**src/rtl/output_port_arbiter.sv**
```systemverilog
// Wormhole output-port arbiter: round-robin grant among NPORT inputs, held until
// the winner's tail flit crosses, with every transfer gated by downstream credits.
module output_port_arbiter #(
  parameter int NPORT    = 5,
  parameter int CREDITS  = 4,
  parameter int CREDIT_W = 3
) (
  input  logic                clk,
  input  logic                rst,
  input  logic [NPORT-1:0]    req,
  input  logic [NPORT-1:0]    flit_tail,
  input  logic                credit_in,
  output logic [NPORT-1:0]    grant,
  output logic [NPORT-1:0]    pop,
  output logic                fire,
  output logic [CREDIT_W-1:0] credit_cnt,
  output logic                busy
);

  localparam int PTR_W = (NPORT > 1) ? $clog2(NPORT) : 1;
  localparam logic [CREDIT_W-1:0] CRED_MAX = CREDIT_W'(CREDITS);

  typedef enum logic {IDLE, LOCKED} state_t;

  state_t                state_q, state_d;
  logic [NPORT-1:0]      grant_q, grant_d;
  logic [PTR_W-1:0]      ptr_q, ptr_d;
  logic [CREDIT_W-1:0]   credit_q, credit_d;
  logic [NPORT-1:0]      win_oh;
  logic [PTR_W-1:0]      g_idx, g_next;
  logic                  req_g, tail_g;

  // First requester at or after p, wrapping modulo NPORT.
  function automatic logic [NPORT-1:0] rr_pick(input logic [NPORT-1:0] r,
                                               input logic [PTR_W-1:0] p);
    logic [NPORT-1:0] oh;
    logic             hit;
    int               idx;
    oh  = '0;
    hit = 1'b0;
    for (int k = 0; k < NPORT; k++) begin
      idx = int'(p) + k;
      if (idx >= NPORT) idx = idx - NPORT;
      if (!hit && r[idx]) begin
        oh[idx] = 1'b1;
        hit     = 1'b1;
      end
    end
    return oh;
  endfunction

  always_comb begin
    win_oh = rr_pick(req, ptr_q);
    g_idx  = '0;
    for (int i = 0; i < NPORT; i++)
      if (grant_q[i]) g_idx = PTR_W'(i);
    g_next = (g_idx == PTR_W'(NPORT-1)) ? '0 : g_idx + 1'b1;
    req_g  = |(req & grant_q);
    tail_g = |(flit_tail & grant_q);
  end

  // Registered count only: a credit arriving at zero enables fire next cycle.
  assign fire       = (state_q == LOCKED) && req_g && (credit_q != '0);
  assign pop        = fire ? grant_q : '0;
  assign grant      = grant_q;
  assign credit_cnt = credit_q;
  assign busy       = (state_q == LOCKED);

  always_comb begin
    state_d = state_q;
    grant_d = grant_q;
    ptr_d   = ptr_q;
    case (state_q)
      IDLE: if (|req) begin
        grant_d = win_oh;
        state_d = LOCKED;
      end
      LOCKED: if (fire && tail_g) begin
        grant_d = '0;
        ptr_d   = g_next;
        state_d = IDLE;
      end
      default: state_d = IDLE;
    endcase
  end

  always_comb begin
    credit_d = credit_q;
    if (fire && !credit_in)                          credit_d = credit_q - 1'b1;
    else if (!fire && credit_in && credit_q != CRED_MAX) credit_d = credit_q + 1'b1;
  end

  always_ff @(posedge clk or negedge rst) begin
    if (!rst) begin
      state_q  <= IDLE;
      grant_q  <= '0;
      ptr_q    <= '0;
      credit_q <= CRED_MAX;
    end else begin
      state_q  <= state_d;
      grant_q  <= grant_d;
      ptr_q    <= ptr_d;
      credit_q <= credit_d;
    end
  end

  always_ff @(posedge clk)
    if (rst) assert ($onehot0(grant_q));

endmodule

```
**config.mk**
```make
export PLATFORM = ihp-sg13g2
export DESIGN_NAME = output_port_arbiter
export DESIGN_NICKNAME = d
export VERILOG_FILES = /design/src/rtl/output_port_arbiter.sv
export SDC_FILE = /design/constraint.sdc
export NUM_CORES = 1
export LEC_CHECK = 0
export ABC_AREA = 0
export BUFFER_PORTS_ARGS = -buffer_cell sg13g2_buf_2
export CAP_MARGIN = 25
export CORE_MARGIN = 20
export CORE_UTILIZATION = 35
export CTS_CLUSTER_DIAMETER = 200
export DETAILED_ROUTE_END_ITERATION = 8
export PLACE_DENSITY = 0.63
export SETUP_SLACK_MARGIN = 0.5
export SLEW_MARGIN = 15
export SYNTH_ARGS = -nofsm -noshare
export SYNTH_HDL_FRONTEND = slang
export SYNTH_SLANG_ARGS = --single-unit
```
**constraint.sdc**
```tcl
create_clock -name clk -period 1.2 [get_ports clk]
set_input_delay 0.18 -clock clk [delete_from_list [all_inputs] [get_ports clk]]
set_output_delay 0.18 -clock clk [all_outputs]
set_load 0.005 [all_outputs]
```
**After elaboration in Yosys (flattened, before gate mapping)**

Cells that the tools add are included.

- Input port bits: 13
- Register bits: 12
- Logic and storage cells: 123
- Output and inout port bits: 15

- Bitwise gates (word level): 7
- Equal/unequal tests: 4
- Magnitude comparators: 15
- Reductions and logical operators: 28
- Mux-type cells: 53
- $add $sub $neg: 12

Operator list:

| kind | count |
|---|---|
| 32-bit by 1-bit >= comparator with 1-bit output, second input constant | 5 |
| 32-bit by 5-bit less-than comparator with 1-bit output, second input constant | 5 |
| 32-bit 2-to-1 mux | 5 |
| 5-bit 2-to-1 mux | 8 |
| 1-bit 2-to-1 mux | 22 |
| 5-bit bitwise OR | 4 |
| 4-bit by 3-bit subtractor with 5-bit output, second input constant | 4 |
| 3-bit 2-to-1 mux | 6 |
| 4-bit by 3-bit >= comparator with 1-bit output, second input constant | 4 |
| 1-bit binary-select mux with 3-bit select | 5 |
| 1-bit demux with 3-bit select | 5 |
| 1-bit logical AND | 15 |
| 5-bit OR reduction | 3 |
| 5-bit bitwise AND | 2 |
| 5-bit one-hot mux with 2 select lines | 1 |
| 3-bit by 2-bit adder with 4-bit output, second input constant | 2 |
| 3-bit by 1-bit adder with 3-bit output, second input constant | 2 |
| 1-bit zero test | 6 |
| 3-bit by 1-bit adder with 4-bit output, second input constant | 1 |
| 3-bit by 3-bit adder with 4-bit output, second input constant | 1 |
| 2-bit AND reduction | 2 |
| 3-bit by 3-bit subtractor with 4-bit output, second input constant | 1 |
| 3-bit equality test, second input constant | 1 |
| 3-bit >= comparator, second input constant | 1 |
| 8 further kinds | 8 |

**Depth between registers and ports, before layout**

- Depth after elaboration: 20
- Depth in mapped cells: 9
- Gate-level depth less buffers: 7

**Worst setup path before layout**

OpenSTA, ideal clock, no wires.

- Path kind: register -> register
- From: reg ptr_q[0]
- To: reg grant_q[0] (netlist: grant[0])
- Period minus slack after synthesis: 1.322 ns
- Required time: 1.076 ns
- Arrival time: 1.198 ns
- Path slack: -0.122 ns
- Cell stages (with the launch flop): 8
- Path buffers: 0
- Setup time: 0.124 ns
- Cell sequence: dfrbpq_1 nor2b_2 a21oi_1 a221oi_1 inv_1 a221oi_1 nand4_1 nand4_1

- Cells in the longest elaborated chain, start to end: 20
- Elaborated cells on any way between the ends: 82
- Those cells by class: add/sub: 9; order compare: 15; mux: 41; bitwise: 4; reduce/logical: 13

RTL lines:

| element | line | source |
|---|---|---|
| from (decl) | 27 | `logic [PTR_W-1:0] ptr_q, ptr_d;` |
| from (signal assigned) | 102 | `ptr_q <= ptr_d;` |
| parallel branches: the longest is 17 deep, another holds 32-bit by 1-bit >= comparator with 1-bit output | -- |  |
| 5-bit 2-to-1 mux (*) | 44 | `if (!hit && r[idx]) begin` |
| 5-bit 2-to-1 mux (*) | 74 | `IDLE: if (\|req) begin` |
| 5-bit one-hot mux with 2 select lines (*) | 73 | `case (state_q)` |
| to (signal assigned) | 101 | `grant_q <= grant_d;` |
| to (decl) | 26 | `logic [NPORT-1:0] grant_q, grant_d;` |

Every way passes the cells marked *. The select of a mux whose other input is x is not followed.
A chain may end at the register's enable or synchronous reset.

**Worst setup path after layout**

- From: reg ptr_q[0]
- To: reg grant_q[2] (netlist: grant[2])

Same word-level chain as after synthesis.

==> results by stage <==
Outcome:
- The run finished, with violations left.
- The checks that failed: setup timing.

Detailed routing:
- The detailed router put a total of 3830 microns of wire on Metal2.
- The average via count per standard cell is 5.54.
- The final wirelength is 6580 microns.
- Dividing the detail-routed wire length by the instance count gives 21.4 microns.
- Across all layers, the routed design uses 1,700 vias.
- The remaining number of nets flagged by the antenna check after routing is 0.
- The first-pass iteration count of the detailed router is 4.
- The sum of Metal4 wire segment lengths after detailed routing is 148 microns.
- After detailed routing, the Metal3 layer carries 2600 microns of wire.
- For this run, design rule violations remaining after detail routing come to 0.
- The first routing iteration left 92 violations.

Floorplan:
- From left edge to right edge, the die measures 120 microns.
- The height of the die is 120 microns.
- The row count is 20.
- For this floorplan the total number of well-tap instances is 0.
- For this configuration, the core starts out at a cell density of 37.4%.
- The floorplan step defined a die boundary enclosing 0.0145 sq mm.
- The number of placed I/O pins is 28.
- The core region area is 0.00606 sq mm.

STA:
- The total count of hold-check failures in the final report is 0.
- Setup repair after global routing could not meet its margin everywhere.
- For the pin with the worst max-slew slack, the measured transition is 0.190 ns.
- The final number of setup-violating endpoints is 5.
- Static timing analysis puts the maximum clock frequency at 748 MHz.
- The number of max-fanout violations in the final report was 0.
- Headroom to the max-slew limit came out at 92.4%.
- The final setup TNS is -0.629 ns.
- The count of pins over their slew limit is 0.
- The worst clock skew is 0.00141 ns.
- Across all setup checks in the final design, the least slack found is -0.137 ns.
- The final period demand of the worst path is 1.34 ns.
- The post-route clock period utilization is 111%.
- The final worst hold slack is 0.266 ns.

Yosys:
- After synthesis, the netlist uses 27 different library cells.
- The area share of the largest cell type after synthesis is 26.0%.
- The fraction of the yosys area taken by sequential cells is 26.0%.
- The count of yosys warnings during synthesis is 1.
- The flip-flop and latch count after synthesis is 12.
- The cell area after synthesis is 0.00226 sq mm.
- By area the synthesized netlist is led by sg13g2_dfrbpq_1 26%, sg13g2_a21oi_1 6.0%, sg13g2_a22oi_1 5.8%, sg13g2_o21ai_1 5.6%, sg13g2_nand3_1 5.2%.
- Counting every net in the synthesized netlist gives 195.
- Sorting the synthesized cells by how often they occur yields 16 x sg13g2_nand2_1, 15 x sg13g2_a21oi_1, 15 x sg13g2_nor2_1, 14 x sg13g2_o21ai_1, 13 x sg13g2_nand3_1.
- The biggest area contributor in the post-synthesis netlist is sg13g2_dfrbpq_1.
- The mean instance size in the synthesized netlist is 12.4 sq um.
- Among all flip-flop cells after synthesis, the most frequent one is sg13g2_dfrbpq_1.
- Yosys instantiated no cell more often than sg13g2_nand2_1.
- The cell count after synthesis is 182.

GRT:
- The first-pass GRT wire length is 10,500 microns.
- Global routing used 6.39% of the available tracks.
- The initial antenna violation count is 0.
- Entering global routing, the biggest net connects 9 pins.
- Summed over all layers, the global routing overflow is 0.
- The number of global-route vias before repair was 1,686.

Final layout:
- The layout net count is 321.
- Counting the fill cells in the layout gives 354.
- Registers take 608 sq um.
- In the final layout, the multi-input gates occupy 0.00160 sq mm.
- The fraction of layout cells with a size suffix above 1 is 30.6%.
- From synthesis to final layout, the design area changed by 62.1%.
- Once layout is complete, the cells apart from fillers number 307.
- The number of inserted diodes is 0.

Worst setup path:
- The required time at the worst-slack endpoint is 1.26 ns.
- The endpoint of the worst register-to-register path is grant[2].
- The startpoint class of the critical path is a flop.
- The worst reg-to-reg path cell count is 9.
- The reg2reg setup slack is -0.14 ns.
- The highest fanout seen on the critical path is 6.
- In this run the worst setup path begins at ptr_q[0].
- The worst setup path is captured at a flop.
- Data arrives at the worst endpoint at 1.40 ns.
- The worst setup path category is reg -> reg.
- The critical register-to-register path startpoint is ptr_q[0].

Clocking:
- TritonCTS built the clock tree.
- The number of buffers on the longest clock path is 2.
- In this run the number of H-tree levels came out at 1.
- The CTS buffer count is 3.
- The number of sinks driven by the clock tree is 12.
- After clock tree synthesis, the clock-pin slew on the worst setup and hold paths is 0.05 ns.
- At the later pin of the worst-skew pair, clock insertion delay measures 0.17 ns.
- The clock root buffer master is sg13g2_buf_4.
- After clock tree synthesis, the flow added hold-fix buffers numbering 0.

Pwr:
- The combinational cell fraction of total power is 71.3%.
- IR analysis of the VDD net gives a maximum drop of 11,900 uV.
- The leakage power is 175 nW.
- In this run, flip-flops and latches consume 24.0% of the power.
- Power spread over the standard cell area amounts to 1110 mW/mm^2.
- The internal power contribution is 2.54 mW.
- The portion of total power attributed to the clock network is 4.8%.
- For this design the total switching power over the nets is 1.54 mW.
- The fraction of power spent switching nets is 37.7%.

Worst hold path:
- The worst hold-check path type is in -> async.

Placement:
- The number of buffer cells added on primary ports is 27.
- The placed wire-length estimate after detailed placement is 5070 microns.
- Routability-driven placement finished with a final weighted congestion of 0.464.
- Once placement completed, the tool counted placed cells totaling 281.
- OpenSTA, run right after detailed placement, puts the worst setup slack at -0.139 ns.

Job:
- Across the run, the number of max-cap violations was 0.
## layout make-up
type | count | share of cell area, %
timing repair buffer | 128 | 36.8
clock buffer | 4 | 1.38
inverter | 10 | 1.53
sequential | 12 | 16.6
multi-input combinational | 153 | 43.7
## flip-flops by register name, summed over array words and instances, names as in the netlist
name and flops:
busy 1, grant 5, credit_cnt 3, ptr_q 3
## stage by stage
| stage | util (%) | cell area (sq um) | total power [mW] |
|---|---|---|---|
| floorplan | - | 2330 | 2.24 |
| global placement | 51.3 | 3110 | 3.09 |
| detailed placement | 51.3 | 3110 | 3.10 |
| CTS | 57.9 | 3510 | 3.79 |
| global route | 60.6 | 3670 | 4.35 |
| finish | 60.6 | 3670 | 4.08 |
## layout by cell type, fill, tap and decap left out, types with 2 or more instances in the layout
cell type        synthesis  layout
sg13g2_buf_16            0       2
sg13g2_inv_1            10       9
sg13g2_nand3b_1          7       7
sg13g2_xnor2_1           3       3
sg13g2_buf_4             1       5
sg13g2_nand3_1          13      13
sg13g2_a22oi_1          12      12
sg13g2_buf_8             3      16
sg13g2_nand2_1          16      12
sg13g2_and2_1            7       7
sg13g2_a21o_1            4       4
sg13g2_a21oi_1          15       8
sg13g2_nand4_1           3       3
sg13g2_o21ai_1          14      14
sg13g2_buf_2             1      39
sg13g2_mux2_1            5       4
sg13g2_nor2_1           15      14
sg13g2_a21oi_2           0       7
sg13g2_nand2_2           0       4
sg13g2_a221oi_1          5       5
sg13g2_nor2b_2           2       3
sg13g2_or2_1             8       8
sg13g2_nand2b_1          5       5
sg13g2_dfrbpq_2          0      11
sg13g2_nor2b_1          11      10
sg13g2_buf_1             2      70
sg13g2_nor4_2            0       2
## worst max-delay path, cell delays in order (launching register included)
cell,delay [ns]
sg13g2_dfrbpq_2,0.23
sg13g2_mux2_1,0.18
sg13g2_a22oi_1,0.12
sg13g2_buf_1,0.10
sg13g2_buf_1,0.06
sg13g2_and3_2,0.16
sg13g2_nor2_1,0.06
sg13g2_mux2_1,0.12
sg13g2_a221oi_1,0.14
sg13g2_nor2_1,0.06
## routing by layer
metal / track usage, % / part of all wire [%] / vias to the layer above
Metal5: 0 / 0 / -
Metal4: 0 / 2.2 / 0
Metal3: 9.27 / 40 / 30
Metal2: 17.3 / 58 / 762
Metal1: - / - / 908
## worst max path at each step
stage                     to  slack (ns)  cells past startpoint
finish              grant[2]       -0.14                      9
global route        grant[1]       -0.24                      7
CTS                 grant[0]       -0.14                      8
detailed placement  grant[2]       -0.14                      9
global placement    grant[1]       -0.13                      9
floorplan           grant[3]       -0.10                      8
## power by group through the flow
stage               sequential, mW  combinational [mW]  clock (mW)
floorplan                    0.957                1.28           0
global placement              1.00                2.09           0
detailed placement            1.01                2.09           0
CTS                          0.971                2.62       0.197
global route                 0.995                3.14       0.215
finish                       0.979                2.91       0.194
## timing repair
action	in CTS	in global routing
gates resized for setup	38	14
endpoints found under the setup margin	23	26
pin swaps	14	16
setup buffers	14	8
## cells by family (layout without fill, tap and decap cells)
| family | after synthesis | in the layout | share of synthesized area (%) |
|---|---|---|---|
| AND/OR/NAND/NOR | 95 | 95 | 38.1 |
| AO/OA/AOI/OAI | 50 | 50 | 22.8 |
| buffers and inverters | 17 | 142 | 7.21 |
| flip-flops | 12 | 12 | 26.0 |
| multiplexers | 5 | 5 | 4.01 |
| XOR/XNOR | 3 | 3 | 1.92 |
Power figures use the tool's default switching activity.
